**src/rtl/two_phase_bus_arbiter_if.sv**
```systemverilog
// Upstream and downstream two-phase handshake bundle for the round-robin bus arbiter.
// The slave modport is the arbiter's view; master is the requester/bus-slave environment.
interface two_phase_bus_arbiter_if #(
  parameter int unsigned N_REQ = 4,
  parameter int unsigned PKT_W = 32
);
  localparam int unsigned IDW = (N_REQ > 1) ? $clog2(N_REQ) : 1;

  logic [N_REQ-1:0]       in_req;
  logic [N_REQ-1:0]       in_ack;
  logic [N_REQ*PKT_W-1:0] in_data;
  logic                   out_req;
  logic                   out_ack;
  logic [PKT_W-1:0]       out_data;
  logic [IDW-1:0]         grant_id;
  logic                   busy;
  logic                   timeout_err;

  modport master (
    output in_req, in_data, out_ack,
    input  in_ack, out_req, out_data, grant_id, busy, timeout_err
  );

  modport slave (
    input  in_req, in_data, out_ack,
    output in_ack, out_req, out_data, grant_id, busy, timeout_err
  );
endinterface

```
**src/rtl/two_phase_bus_arbiter.sv**
```systemverilog
// Round-robin arbiter sharing one downstream two-phase link among N_REQ two-phase requesters.
// The upstream ack toggles only after the downstream ack returns, followed by a release bubble.
module two_phase_bus_arbiter #(
  parameter int unsigned N_REQ   = 4,
  parameter int unsigned PKT_W   = 32,
  parameter int unsigned TIMEOUT = 255
) (
  input  logic                      clk,
  input  logic                      rst,
  two_phase_bus_arbiter_if.slave    bus
);
  localparam int unsigned IDW   = (N_REQ > 1) ? $clog2(N_REQ) : 1;
  localparam int unsigned CNT_W = 8;
  localparam logic [CNT_W-1:0] TO_CNT = CNT_W'(TIMEOUT);

  typedef enum logic [1:0] {IDLE, WAIT_ACK, RELEASE} state_e;

  state_e             state_q, state_d;
  logic [N_REQ-1:0]   in_ack_q, in_ack_d;
  logic               out_req_q, out_req_d;
  logic [PKT_W-1:0]   out_data_q, out_data_d;
  logic [IDW-1:0]     grant_q, grant_d;
  logic [IDW-1:0]     last_q, last_d;
  logic               busy_q, busy_d;
  logic               err_q, err_d;
  logic [CNT_W-1:0]   cnt_q, cnt_d;

  logic [N_REQ-1:0]   pending;
  logic [IDW-1:0]     cand;
  logic [IDW-1:0]     sel;
  logic               found;
  logic [PKT_W-1:0]   pkt [N_REQ];

  for (genvar g = 0; g < N_REQ; g++) begin : g_unpack
    assign pkt[g] = bus.in_data[g*PKT_W +: PKT_W];
  end

  always_comb begin
    state_d    = state_q;
    in_ack_d   = in_ack_q;
    out_req_d  = out_req_q;
    out_data_d = out_data_q;
    grant_d    = grant_q;
    last_d     = last_q;
    busy_d     = busy_q;
    err_d      = err_q;
    cnt_d      = cnt_q;
    cand       = '0;
    sel        = '0;
    found      = 1'b0;

    // Round-robin search starting just after the most recent grant.
    pending = bus.in_req ^ in_ack_q;
    for (int k = 1; k <= int'(N_REQ); k++) begin
      cand = IDW'((int'(last_q) + k) % int'(N_REQ));
      if (!found && pending[cand]) begin
        found = 1'b1;
        sel   = cand;
      end
    end

    case (state_q)
      IDLE: begin
        if (found) begin
          out_data_d = pkt[sel];
          out_req_d  = ~out_req_q;
          grant_d    = sel;
          last_d     = sel;
          busy_d     = 1'b1;
          cnt_d      = '0;
          state_d    = WAIT_ACK;
        end
      end
      WAIT_ACK: begin
        if (bus.out_ack == out_req_q) begin
          in_ack_d[grant_q] = ~in_ack_q[grant_q];
          state_d           = RELEASE;
        end else begin
          // Watchdog saturates at the limit; the error is sticky and the transfer keeps waiting.
          if (cnt_q != TO_CNT) cnt_d = cnt_q + CNT_W'(1);
          if (cnt_d == TO_CNT) err_d = 1'b1;
        end
      end
      RELEASE: begin
        busy_d  = 1'b0;
        state_d = IDLE;
      end
      default: state_d = IDLE;
    endcase
  end

  always_ff @(posedge clk) begin
    if (rst) begin
      state_q    <= IDLE;
      in_ack_q   <= '0;
      out_req_q  <= 1'b0;
      out_data_q <= '0;
      grant_q    <= '0;
      last_q     <= IDW'(N_REQ - 1);
      busy_q     <= 1'b0;
      err_q      <= 1'b0;
      cnt_q      <= '0;
    end else begin
      state_q    <= state_d;
      in_ack_q   <= in_ack_d;
      out_req_q  <= out_req_d;
      out_data_q <= out_data_d;
      grant_q    <= grant_d;
      last_q     <= last_d;
      busy_q     <= busy_d;
      err_q      <= err_d;
      cnt_q      <= cnt_d;
    end
  end

  assign bus.in_ack      = in_ack_q;
  assign bus.out_req     = out_req_q;
  assign bus.out_data    = out_data_q;
  assign bus.grant_id    = grant_q;
  assign bus.busy        = busy_q;
  assign bus.timeout_err = err_q;
endmodule

```
**src/flat_wrapper.sv**
```systemverilog
// flat-port wrapper written by rule: the top's interface ports become plain ports
module two_phase_bus_arbiter_flat 
#(
  parameter int unsigned N_REQ   = 4,
  parameter int unsigned PKT_W   = 32,
  parameter int unsigned TIMEOUT = 255
)
  (clk, rst, bus_in_req, bus_in_data, bus_out_ack, bus_in_ack, bus_out_req, bus_out_data, bus_grant_id, bus_busy, bus_timeout_err);
  two_phase_bus_arbiter_if #(.N_REQ(N_REQ), .PKT_W(PKT_W)) bus_i ();
  input  logic clk;
  input  logic rst;
  input wire logic [$bits(bus_i.in_req)-1:0] bus_in_req;
  input wire logic [$bits(bus_i.in_data)-1:0] bus_in_data;
  input wire logic [$bits(bus_i.out_ack)-1:0] bus_out_ack;
  output wire logic [$bits(bus_i.in_ack)-1:0] bus_in_ack;
  output wire logic [$bits(bus_i.out_req)-1:0] bus_out_req;
  output wire logic [$bits(bus_i.out_data)-1:0] bus_out_data;
  output wire logic [$bits(bus_i.grant_id)-1:0] bus_grant_id;
  output wire logic [$bits(bus_i.busy)-1:0] bus_busy;
  output wire logic [$bits(bus_i.timeout_err)-1:0] bus_timeout_err;
  assign bus_i.in_req = bus_in_req;
  assign bus_i.in_data = bus_in_data;
  assign bus_i.out_ack = bus_out_ack;
  assign bus_in_ack = bus_i.in_ack;
  assign bus_out_req = bus_i.out_req;
  assign bus_out_data = bus_i.out_data;
  assign bus_grant_id = bus_i.grant_id;
  assign bus_busy = bus_i.busy;
  assign bus_timeout_err = bus_i.timeout_err;
  two_phase_bus_arbiter #(.N_REQ(N_REQ), .PKT_W(PKT_W), .TIMEOUT(TIMEOUT)) u_core (.clk(clk), .rst(rst), .bus(bus_i));
endmodule
```
**config.mk**
```make
export PLATFORM = ihp-sg13g2
export DESIGN_NAME = two_phase_bus_arbiter_flat
export DESIGN_NICKNAME = d
export VERILOG_FILES = /design/src/rtl/two_phase_bus_arbiter_if.sv /design/src/rtl/two_phase_bus_arbiter.sv /design/src/flat_wrapper.sv
export SDC_FILE = /design/constraint.sdc
export NUM_CORES = 1
export LEC_CHECK = 0
export BUFFER_PORTS_ARGS = -buffer_cell sg13g2_buf_2
export CORE_MARGIN = 24
export CORE_UTILIZATION = 53
export CTS_CLUSTER_SIZE = 5
export DETAILED_ROUTE_END_ITERATION = 8
export PLACE_DENSITY_LB_ADDON = 0.05
export SETUP_SLACK_MARGIN = 0.2
export SLEW_MARGIN = 20
export SYNTH_ARGS = -nofsm -noshare
export SYNTH_HDL_FRONTEND = slang
export SYNTH_SLANG_ARGS = --single-unit
```
**constraint.sdc**
```tcl
create_clock -name clk -period 3.7 [get_ports clk]
set_input_delay 0.185 -clock clk [delete_from_list [all_inputs] [get_ports clk]]
set_output_delay 0.185 -clock clk [all_outputs]
set_load 0.005 [all_outputs]
```
==> results.txt, run 1 <==
----------------------------------------------------
[Run status]
  Result of the run ... finished clean

[Placed design]
  Post-Place Worst Slack ... 1460 ps
  PortBufs ... 175
  Total instance count after detailed placement ... 583
  RD Place Congestion ... 0.606
  Final HPWL DP ... 13800 um

[Setup path]
  Startpoint of the worst register-to-register path ... u_core.bus.in_ack[0]$_SDFFE_PP0P_
  Crit path max-delay family ... compound AO/OA/AOI/OAI gates
  Setup slack, reg-to-reg ... 1520 ps
  Endpoint of the worst-slack reg-to-reg timing path ... u_core.bus.out_data[7]$_SDFFE_PP0P_
  Crit path kind ... flop to flop
  R2R cell count ... 8
  CP Data Arrival Time ... 2300 ps
  Data required time at the worst endpoint ... 3820 ps
  Setup crit end kind ... flop
  Max FO, Critical Path ... 8
  Delay of the slowest critical-path stage ... 540 ps
  CP startpoint kind ... flop
  Number of logic stages on the critical path including buffering ... 8
  Cell with the largest stage delay on the worst path ... a221oi_1
  Most prevalent standard cell on the critical path ... buf_1
  CP Cell Sequence ... xor2_1, a21oi_1, a221oi_1, buf_1, buf_1, mux2_1, a22oi_1, nand2_1
  Critical path buffer and inverter count ... 2

[Die]
  Placement row count ... 27
  Starting density of the core ... 0.559
  Number of well-tap cells placed ... 0
  Placeable core area ... 0.0109 sq mm
  Floorplan die height ... 155 um
  Die extent in x ... 155 um
  Die ar. ... 0.0241 sq mm
  Number of top-level design ports ... 176

[Routing]
  Count of routing violations after the opening detailed-route iteration ... 227
  Detail Route Antenna Nets ... 0
  Amount of wire on Metal4 after detailed routing ... 242 um
  Routed Metal3 length ... 7430 um
  Number of detailed-route iterations in the first pass ... 4
  WL/cell ... 26.5 um
  # DRC ... 0
  Post-route Metal2 wirelength ... 8110 um
  Final routed wirelength across all metal layers ... 15800 um
  Avg Vias per Cell ... 5.23
  Number of vias in the routed layout ... 3113

[Timing]
  Hold Violations, Final ... 0
  Share of the clock period used by the worst path after layout ... 0.589
  Max-slew headroom at the worst pin ... 0.750
  Crit path setup slack, layout ... 1520 ps
  Number of max-fanout violations in the final report ... 0
  Unrepaired setup endpoints after global routing ... no
  Maximum clock frequency ... 459 MHz
  Setup Viol. Count Final ... 0
  Setup_tns ... 0 ps
  Final slew viol count ... 0
  Worst-Margin Slew ... 626 ps
  Worst clock skew on the final layout ... 3.21 ps
  Final critical path time including I/O delays and setup ... 2180 ps

[Power]
  Cell leakage power ... 226 nW
  Worst vdd rail ir drop ... 3280 uV
  Overall Power ... 0.00188 W
  Ratio of total power to cell area ... 236 mW/mm^2

[CTS]
  Total number of clock tree sinks ... 53
  CTS max path bufs ... 2
  Cell chosen for the clock root ... buf_4
  Post-CTS resize count ... 0
  Number of post-CTS setup repair buffers ... 0
  Clock Pin Slew Worst Setup and Hold Paths ... 50 ps
  TritonCTS clock tree ... done
  Worst-Skew Late Latency ... 230 ps
  Number of buffers added to fix hold violations after cts ... 0
  Number of levels the H-tree was split into ... 3
  CTS Buf Count ... 9

[Worst hold path]
  Worst Hold Path EP ... u_core.last_q[0]$_SDFFE_PP1P_
  Launch instance of the worst min-delay path ... rst
  Cell depth of the worst hold path ... 3
  Worst hold path class ... primary input to flop

[Synthesis]
  Dominant combinational cell family by area after synthesis ... multiplexers
  Cells after synthesis ... 352
  XOR/XNOR Fraction of Synth Area ... 0.0285
  Simple-gate portion of the synthesized area ... 0.166
  Count of synthesis-stage warnings from yosys ... 1
  Synth top area cells ... dfrbpq_1, mux2_1, nand2_1
  Distinct cell type count after synthesis ... 32
  Most area-hungry cell type in the Yosys netlist ... dfrbpq_1
  Sequential element share of the synthesized area ... 0.425
  Top_reg_cell synth ... dfrbpq_1
  Post-synthesis average cell area ... 17.4 sq um
  Post-synthesis sequential element count ... 53
  Netlist area before placement ... 0.00611 sq mm
  Share of synthesized area spent on multiplexers ... 0.190
  Complex-gate fraction of the synthesized area ... 0.114
  Share of Yosys cell area claimed by the top area cell type ... 0.425

[Cells and area]
  Area taken by multi-input logic gates ... 0.00305 sq mm
  ANT cells ... 0
  Area overhead of the layout relative to synthesis ... 30.7%
  Total area of sequential cells ... 0.00260 sq mm
  Count of nets after finishing ... 729
  Filler-free cell count of the finished design ... 595
  Fill cell instance count of the final layout ... 547
  Share of layout cells above drive strength 1 ... 0.314
  Utilization after layout ... 0.731

[Global route]
  Global-route wire length before repair ... 22800 um
  Global route overflow ... 0
  Global router's overall resource usage ... 0.0868
  Pin count of the biggest net entering global routing ... 9
  Vias in the first global route ... 3365
  Antenna violations before repair ... 0

[Run]
  Count of maximum capacitance violations ... 0

----------------------------------------------------
-- how the worst max path moves through the flow --
stage	from	endpoint	slack (ps)
global placement	bus_in_req[0]	u_core.bus.out_data[7]$_SDFFE_PP0P_	1600
CTS	u_core.bus.in_ack[0]$_SDFFE_PP0P_	u_core.bus.out_data[7]$_SDFFE_PP0P_	1460
finish	u_core.bus.in_ack[0]$_SDFFE_PP0P_	u_core.bus.out_data[7]$_SDFFE_PP0P_	1520
global route	u_core.bus.in_ack[0]$_SDFFE_PP0P_	u_core.bus.out_data[7]$_SDFFE_PP0P_	1320
floorplan	u_core.bus.in_ack[0]$_SDFFE_PP0P_	u_core.bus.out_data[30]$_SDFFE_PP0P_	2310
detailed placement	bus_in_req[0]	u_core.bus.out_data[7]$_SDFFE_PP0P_	1460
-- registers in the layout, summed over array words and instances, names as in the netlist --
name                    count
u_core.bus.out_data        32
u_core.bus.out_req          1
u_core.bus.busy             1
u_core.bus.in_ack           4
u_core.cnt_q                8
u_core.bus.timeout_err      1
u_core.state_q              2
u_core.last_q               2
u_core.bus.grant_id         2
-- area by class of cell --
type | instances | area share
clock buffers | 9 | 0.0164
clock inverters | 3 | 0.00205
inverters | 7 | 0.00477
multi-input cells | 270 | 0.382
flip-flops and latches | 53 | 0.325
tie cells | 53 | 0.0482
repair buffers | 200 | 0.222
-- kinds of logic after synthesis --
group                  after synthesis
XOR/XNOR                            12
AND/OR/NAND/NOR                    127
buffers and inverters               28
flip-flops                          53
other                                1
AO/OA/AOI/OAI                       67
multiplexers                        64
-- cells in the mapped netlist (3+ instances only) --
library cell,n
nand3_1,4
xnor2_1,5
nor2_1,19
buf_2,4
a21oi_1,16
nand2_1,76
buf_4,5
and2_1,5
and3_1,3
buf_1,5
xor2_1,7
a221oi_1,3
dfrbpq_1,53
o21ai_1,12
a22oi_1,33
mux2_1,64
nor2b_1,5
nand2b_1,4
inv_1,7
buf_16,5
nor3_1,3
-- power by group --
part,internal [W],switching (W),total (W)
logic,0.000342,0.000302,0.000644
registers,0.000967,0.0000533,0.00102
clock network,0.0000923,0.000125,0.000217
total,0.00140,0.000480,0.00188
-- worst min-delay path, cell delays in order --
cell     delay [ps]
buf_2            60
inv_1            50
nand2_1          50
-- routing by layer --
metal / track usage / share of wire / vias to the layer above
Metal1: - / - / 1711
Metal2: 0.205 / 0.51 / 1348
Metal3: 0.148 / 0.47 / 54
Metal5: 0 / 0 / -
Metal4: 0 / 0.015 / 0
-- layout by cell type (no fill, tap or decap), types with 2 or more instances in the layout --
cell type,instances
a221oi_1,3
buf_4,9
a21o_1,2
tiehi,53
nand2b_1,4
inv_1,10
buf_1,25
nor2b_1,5
a21oi_1,16
and4_1,2
and3_1,3
nand3_1,4
nor3_1,3
xor2_1,7
and2_1,5
a22oi_1,33
xnor2_1,5
mux2_1,64
o21ai_1,12
nor2_1,19
nand2_1,76
buf_2,175
dfrbpq_1,53
-- metrics by stage --
stage                     hold slack [ps]  cell area, sq um
final                                 144              7980
after global routing                  136              7980
after CTS                             133              7980
after detailed placement              272              7840
after global placement                268              7840
after floorplan                       268              6490
No activity file was read; power rests on OpenSTA's default activity.
==> run 2: changes to the inputs <==
--- a/config.mk
+++ b/config.mk
@@ -5,9 +5,10 @@
 export SDC_FILE = /design/constraint.sdc
 export NUM_CORES = 1
 export LEC_CHECK = 0
+export ABC_AREA = 1
 export BUFFER_PORTS_ARGS = -buffer_cell sg13g2_buf_2
 export CORE_MARGIN = 24
-export CORE_UTILIZATION = 53
+export CORE_UTILIZATION = 52
 export CTS_CLUSTER_SIZE = 5
 export DETAILED_ROUTE_END_ITERATION = 8
 export PLACE_DENSITY_LB_ADDON = 0.05
==> constraint.sdc (replaced) <==
create_clock -name clk -period 2.17 [get_ports clk]
set_input_delay 0.1085 -clock clk [delete_from_list [all_inputs] [get_ports clk]]
set_output_delay 0.1085 -clock clk [all_outputs]
set_load 0.005 [all_outputs]
==> results.txt, run 2 <==
----------------------------------------------------
[Run status]
  Result of the run ... finished clean

[Synthesis]
  Most instantiated library cell after synthesis ... nand2_1
  Synth top area cells ... dfrbpq_1, nand2_1, nand3_1
  Netlist area before placement ... 0.00753 sq mm
  Distinct cell type count after synthesis ... 31
  Commonest cells post-synth ... nand2_1, nand3_1, dfrbpq_1
  Post-synthesis average cell area ... 12.9 sq um
  Sequential element share of the synthesized area ... 0.345
  Top_reg_cell synth ... dfrbpq_1
  Most area-hungry cell type in the Yosys netlist ... dfrbpq_1
  Cells after synthesis ... 585
  Count of synthesis-stage warnings from yosys ... 1
  Post-synthesis sequential element count ... 53
  Share of Yosys cell area claimed by the top area cell type ... 0.345

[Routing]
  Detail Route Antenna Nets ... 0
  Avg Vias per Cell ... 5.12
  Count of routing violations after the opening detailed-route iteration ... 194
  Final routed wirelength across all metal layers ... 19200 um
  Number of detailed-route iterations in the first pass ... 4
  Number of vias in the routed layout ... 4284
  WL/cell ... 23.0 um
  # DRC ... 0

[Power]
  Fraction of power consumed by combinational cells ... 0.581
  Net switching power ... 0.00222 W
  Cell internal pwr ... 0.00306 W
  Portion of total power attributed to the clock network ... 0.070
  Register share of total power ... 0.350
  Switching Share ... 0.421
  Ratio of total power to cell area ... 560 mW/mm^2
  Cell leakage power ... 329 nW
  Worst vdd rail ir drop ... 14400 uV

[Run]
  Count of maximum capacitance violations ... 0

[Timing]
  Worst-Margin Slew ... 381 ps
  Number of max-fanout violations in the final report ... 0
  Hold Violations, Final ... 0
  Final slew viol count ... 0
  Setup Viol. Count Final ... 0
  Share of the clock period used by the worst path after layout ... 0.818
  Maximum clock frequency ... 564 MHz
  Worst clock skew on the final layout ... 3.32 ps
  Max-slew headroom at the worst pin ... 0.848
  Setup_tns ... 0 ps
  Final critical path time including I/O delays and setup ... 1770 ps
  Unrepaired setup endpoints after global routing ... no

[Global route]
  Global route overflow ... 0
  Global-route wire length before repair ... 29300 um
  Vias in the first global route ... 4494
  Antenna violations before repair ... 0
  Global router's overall resource usage ... 0.0911
  Pin count of the biggest net entering global routing ... 9

[Placed design]
  Final HPWL DP ... 16600 um
  PortBufs ... 175
  RD Place Congestion ... 0.563

[CTS]
  Cell chosen for the clock root ... buf_4
  CTS max path bufs ... 2
  Worst-Skew Late Latency ... 230 ps
  TritonCTS clock tree ... done
  Total number of clock tree sinks ... 53
  Number of levels the H-tree was split into ... 3
  Clock Pin Slew Worst Setup and Hold Paths ... 50 ps
  CTS Buf Count ... 9

[Setup path]
  R2R cell count ... 13
  CP startpoint kind ... flop
  Data required time at the worst endpoint ... 2280 ps
  Startpoint of the worst register-to-register path ... u_core.last_q[0]$_SDFFE_PP1P_
  Setup crit end kind ... flop
  Setup slack, reg-to-reg ... 400 ps
  Endpoint of the worst-slack reg-to-reg timing path ... u_core.bus.out_data[17]$_SDFFE_PP0P_
  Beginning of the critical path ... u_core.last_q[0]$_SDFFE_PP1P_
  Last element of the critical path ... u_core.bus.out_data[17]$_SDFFE_PP0P_
  CP Data Arrival Time ... 1890 ps
  Crit path kind ... flop to flop
  Max FO, Critical Path ... 8

[Cells and area]
  ANT cells ... 0
  Commonest non-fill, non-tap cells in the layout ... buf_2, nand2_1, nand3_1
  Fill cell instance count of the final layout ... 791
  Utilization after layout ... 0.671
  Leading cell type in the layout, fill and taps excluded ... buf_2
  Share of layout cells above drive strength 1 ... 0.337
  Area overhead of the layout relative to synthesis ... 25.4%
  Number of flip-flops in the largest register ... 32
  Count of nets after finishing ... 970

[Die]
  Floorplan die height ... 168 um
  Placement row count ... 31
  Die extent in x ... 168 um
  Die ar. ... 0.0283 sq mm
  Number of well-tap cells placed ... 0
  Placeable core area ... 0.0141 sq mm
  Number of top-level design ports ... 176
  Starting density of the core ... 0.535

[Worst hold path]
  Worst hold path class ... primary input to flop
  Cell depth of the worst hold path ... 2

----------------------------------------------------
## run 2: power by group through the flow
stage	Sequential, W	Combinational, W	Clock (W)
final	0.00185	0.00307	0.000368
after global routing	0.00187	0.00346	0.000421
after CTS	0.00185	0.00308	0.000383
after detailed placement	0.00187	0.00306	0
after global placement	0.00186	0.00300	0
after floorplan	0.00184	0.00268	0
## run 2: critical path: stages, from the launching register on
cell and delay (ps):
dfrbpq_2 250, buf_1 140, nand3_1 120, nand2_1 80, nor2_2 50, nor2b_1 80
nor2_2 60, nand2b_2 110, inv_2 100, nand2_2 190, buf_1 220, nor3_2 150
nor2_2 60, nor2_2 40
## run 2: timing repair
| item | 4_1_cts | 5_1_grt |
|---|---|---|
| setup endpoints to repair | 0 | 25 |
| gates resized for setup | 0 | 4 |
| setup buffers | 0 | 0 |
| hold buffers | 0 | 0 |
## run 2: logic make-up (layout without fill, tap and decap cells)
| logic type | count (synthesis) | count (layout) | share of synthesized area |
|---|---|---|---|
| AOI/OAI and AO/OA | 53 | 53 | 0.0641 |
| and+or+nand+nor | 386 | 386 | 0.463 |
| DFF | 53 | 53 | 0.345 |
| xor gates and xnor gates | 6 | 6 | 0.0116 |
| buffers and inverters | 86 | 285 | 0.116 |
| other | 1 | 53 | 0.000964 |
## run 2: metrics by stage
stage / cell area [sq um] / power (W) / setup slack (ps) / cells / hold WS (ps)
floorplan: 7910 / 0.00452 / 816 / 637 / 270
global placement: 9290 / 0.00486 / 388 / 824 / 289
detailed placement: 9290 / 0.00493 / 305 / 824 / 290
CTS: 9430 / 0.00531 / 285 / 836 / 77.7
global route: 9440 / 0.00575 / 222 / 836 / 69.0
finish: 9440 / 0.00529 / 396 / 836 / 83.9
## run 2: per-layer routing
layer,GRT usage,routed length (um),vias up
Metal5,0,0,-
Metal4,0.00727,822,0
Metal3,0.135,7740,117
Metal2,0.235,10700,1807
Metal1,-,-,2360
## run 2: worst min path at each step
stage / to / from
detailed placement: u_core.bus.timeout_err$_SDFFE_PP0P_ / u_core.bus.timeout_err$_SDFFE_PP0P_
floorplan: bus_timeout_err / u_core.bus.timeout_err$_SDFFE_PP0P_
finish: u_core.bus.out_data[14]$_SDFFE_PP0P_ / rst
global route: u_core.bus.out_data[14]$_SDFFE_PP0P_ / rst
global placement: u_core.bus.timeout_err$_SDFFE_PP0P_ / u_core.bus.timeout_err$_SDFFE_PP0P_
CTS: u_core.bus.out_data[3]$_SDFFE_PP0P_ / rst
## run 2: layout make-up
type,instances,area (sq um),area share
repair buffers,224,1950,0.207
multi-input cells,445,4050,0.429
clock buffers,9,131,0.0138
inverters,49,307,0.0325
clock inverters,3,16.3,0.00173
flip-flops and latches,53,2600,0.275
tie cells,53,385,0.0407
==> run 3: changes to the inputs <==
--- a/config.mk
+++ b/config.mk
@@ -8,7 +8,7 @@
 export ABC_AREA = 1
 export BUFFER_PORTS_ARGS = -buffer_cell sg13g2_buf_2
 export CORE_MARGIN = 24
-export CORE_UTILIZATION = 52
+export CORE_UTILIZATION = 47
 export CTS_CLUSTER_SIZE = 5
 export DETAILED_ROUTE_END_ITERATION = 8
 export PLACE_DENSITY_LB_ADDON = 0.05
==> constraint.sdc (replaced) <==
create_clock -name clk -period 1.5 [get_ports clk]
set_input_delay 0.075 -clock clk [delete_from_list [all_inputs] [get_ports clk]]
set_output_delay 0.075 -clock clk [all_outputs]
set_load 0.005 [all_outputs]
==> results.txt, run 3 (same netlist as run 2, synthesis figures left out) <==
----------------------------------------------------
[Setup path]
  Setup crit end kind ... flop
  Crit path max-delay family ... simple AND/OR/NAND/NOR gates
  Data required time at the worst endpoint ... 1630 ps
  CP startpoint kind ... flop
  Cell with the largest stage delay on the worst path ... dfrbpq_2
  Max FO, Critical Path ... 8
  Delay of the slowest critical-path stage ... 200 ps
  Critical path buffer and inverter count ... 5
  CP Data Arrival Time ... 1650 ps
  Most prevalent standard cell on the critical path ... nand2_2
  CP Cell Sequence ... buf_8, xor2_1, inv_2, nand2_2, nand2_2, nand2_2, nand3_1, nand2_2, buf_8, inv_16, buf_8, nor2_1, nor3_2, nor2_2, nor2_2
  Crit path kind ... flop to flop

[Die]
  Number of well-tap cells placed ... 0
  Placement row count ... 32
  Starting density of the core ... 0.493
  Number of top-level design ports ... 176
  Die extent in x ... 175 um
  Placeable core area ... 0.0153 sq mm
  Die ar. ... 0.0305 sq mm
  Floorplan die height ... 175 um

[Cells and area]
  Utilization after layout ... 0.689
  Filler-free cell count of the finished design ... 873
  Share of layout cells above drive strength 1 ... 0.432
  Leading cell type in the layout, fill and taps excluded ... buf_2
  Number of flip-flops in the largest register ... 32
  Count of nets after finishing ... 1003
  ANT cells ... 0
  Area overhead of the layout relative to synthesis ... 39.8%
  Commonest non-fill, non-tap cells in the layout ... buf_2, nand2_1, nand3_1

[CTS]
  Worst-Skew Late Latency ... 240 ps
  Total number of clock tree sinks ... 53
  TritonCTS clock tree ... done
  Number of levels the H-tree was split into ... 3
  Clock Pin Slew Worst Setup and Hold Paths ... 60 ps
  Cell chosen for the clock root ... buf_4
  CTS max path bufs ... 2
  CTS Buf Count ... 9
  Number of buffers added to fix hold violations after cts ... 0

[Run status]
  Violations in the final reports ... setup timing
  Result of the run ... finished, violations left

[Routing]
  Avg Vias per Cell ... 5.17
  Detail Route Antenna Nets ... 0
  Final routed wirelength across all metal layers ... 20900 um
  # DRC ... 0
  Number of detailed-route iterations in the first pass ... 7
  Count of routing violations after the opening detailed-route iteration ... 225
  Number of vias in the routed layout ... 4513
  WL/cell ... 24.0 um

[Placed design]
  Total instance count after detailed placement ... 832
  Post-Place Worst Slack ... -13.5 ps
  Final HPWL DP ... 17200 um
  PortBufs ... 175
  RD Place Congestion ... 0.598

[Global route]
  Antenna violations before repair ... 0
  Vias in the first global route ... 4685
  Global route overflow ... 0
  Global-route wire length before repair ... 31200 um
  Pin count of the biggest net entering global routing ... 9
  Global router's overall resource usage ... 0.0905

[Timing]
  Worst clock skew on the final layout ... 7.74 ps
  Final critical path time including I/O delays and setup ... 1520 ps
  Crit path setup slack, layout ... -18.4 ps
  Unrepaired setup endpoints after global routing ... yes
  Final slew viol count ... 0
  Maximum clock frequency ... 659 MHz
  Worst-Margin Slew ... 333 ps
  Share of the clock period used by the worst path after layout ... 1.01
  Hold Violations, Final ... 0
  Number of max-fanout violations in the final report ... 0
  Setup Viol. Count Final ... 1
  Max-slew headroom at the worst pin ... 0.867
  Setup_tns ... -18.4 ps

[Power]
  Cell leakage power ... 365 nW
  Worst vdd rail ir drop ... 31600 uV
  Overall Power ... 0.00987 W
  Ratio of total power to cell area ... 938 mW/mm^2

[Worst hold path]
  Worst hold path class ... primary input to flop

[Run]
  Count of maximum capacitance violations ... 0

----------------------------------------------------
[run 3: changes by cell type in the layout (fill, tap and decap cells not counted), moves of 5 or more]
cell,previous run,this run
buf_8,0,20
nand2_1,118,98
nand2_2,19,39
nor2_1,50,34
nor2_2,34,50
buf_4,9,18
buf_2,180,188
dfrbpq_1,52,45
dfrbpq_2,1,8
buf_1,44,39
buf_16,0,5
[run 3: final timing paths]
path | from | endpoint | slack (ps) | cells after the start
hold / removal | rst | u_core.bus.out_data[16]$_SDFFE_PP0P_ | 10 | 2
hold reg to reg | u_core.bus.timeout_err$_SDFFE_PP0P_ | u_core.bus.timeout_err$_SDFFE_PP0P_ | 300 | 2
setup reg to reg | u_core.last_q[0]$_SDFFE_PP1P_ | u_core.bus.out_data[14]$_SDFFE_PP0P_ | -20 | 15
setup / recovery | u_core.last_q[0]$_SDFFE_PP1P_ | u_core.bus.out_data[14]$_SDFFE_PP0P_ | -20 | 15
[run 3: timing repair]
action | 4_1_cts | 5_1_grt
pin swaps | 9 | 21
endpoints found under the setup margin | 37 | 44
gates resized for setup | 47 | 47
setup buffers | 11 | 14
endpoints found under the hold margin | 0 | 2
[run 3: cell type report]
type,count,area (sq um)
tie cells,53,385
clock inverters,3,16.3
clock buffers,13,160
fillers,820,4750
inverters,49,339
multi-input cells,445,4220
flip-flops and latches,53,2610
repair buffers,257,2790
[run 3: stage by stage]
| step | hold slack [ps] | cell area [sq um] |
|---|---|---|
| 2_1_floorplan | 237 | 7970 |
| 3_3_place_gp | 268 | 9630 |
| 3_5_place_dp | 271 | 9630 |
| 4_1_cts | 1.13 | 10200 |
| 5_1_grt | -9.32 | 10500 |
| 6_report | 12.3 | 10500 |
[run 3: power breakdown]
part / switching (W) / internal [W]
logic: 0.00327 / 0.00334
registers: 0.000172 / 0.00250
clock network: 0.000333 / 0.000258
total: 0.00378 / 0.00610
[run 3: routing by layer]
| layer | global-route usage | routed length, um | share of wire | vias to the layer above |
|---|---|---|---|---|
| Metal1 | - | - | - | 2426 |
| Metal2 | 0.230 | 11400 | 0.55 | 1973 |
| Metal3 | 0.139 | 8770 | 0.42 | 114 |
| Metal4 | 0.00319 | 699 | 0.033 | 0 |
| Metal5 | 0 | 0 | 0 | - |
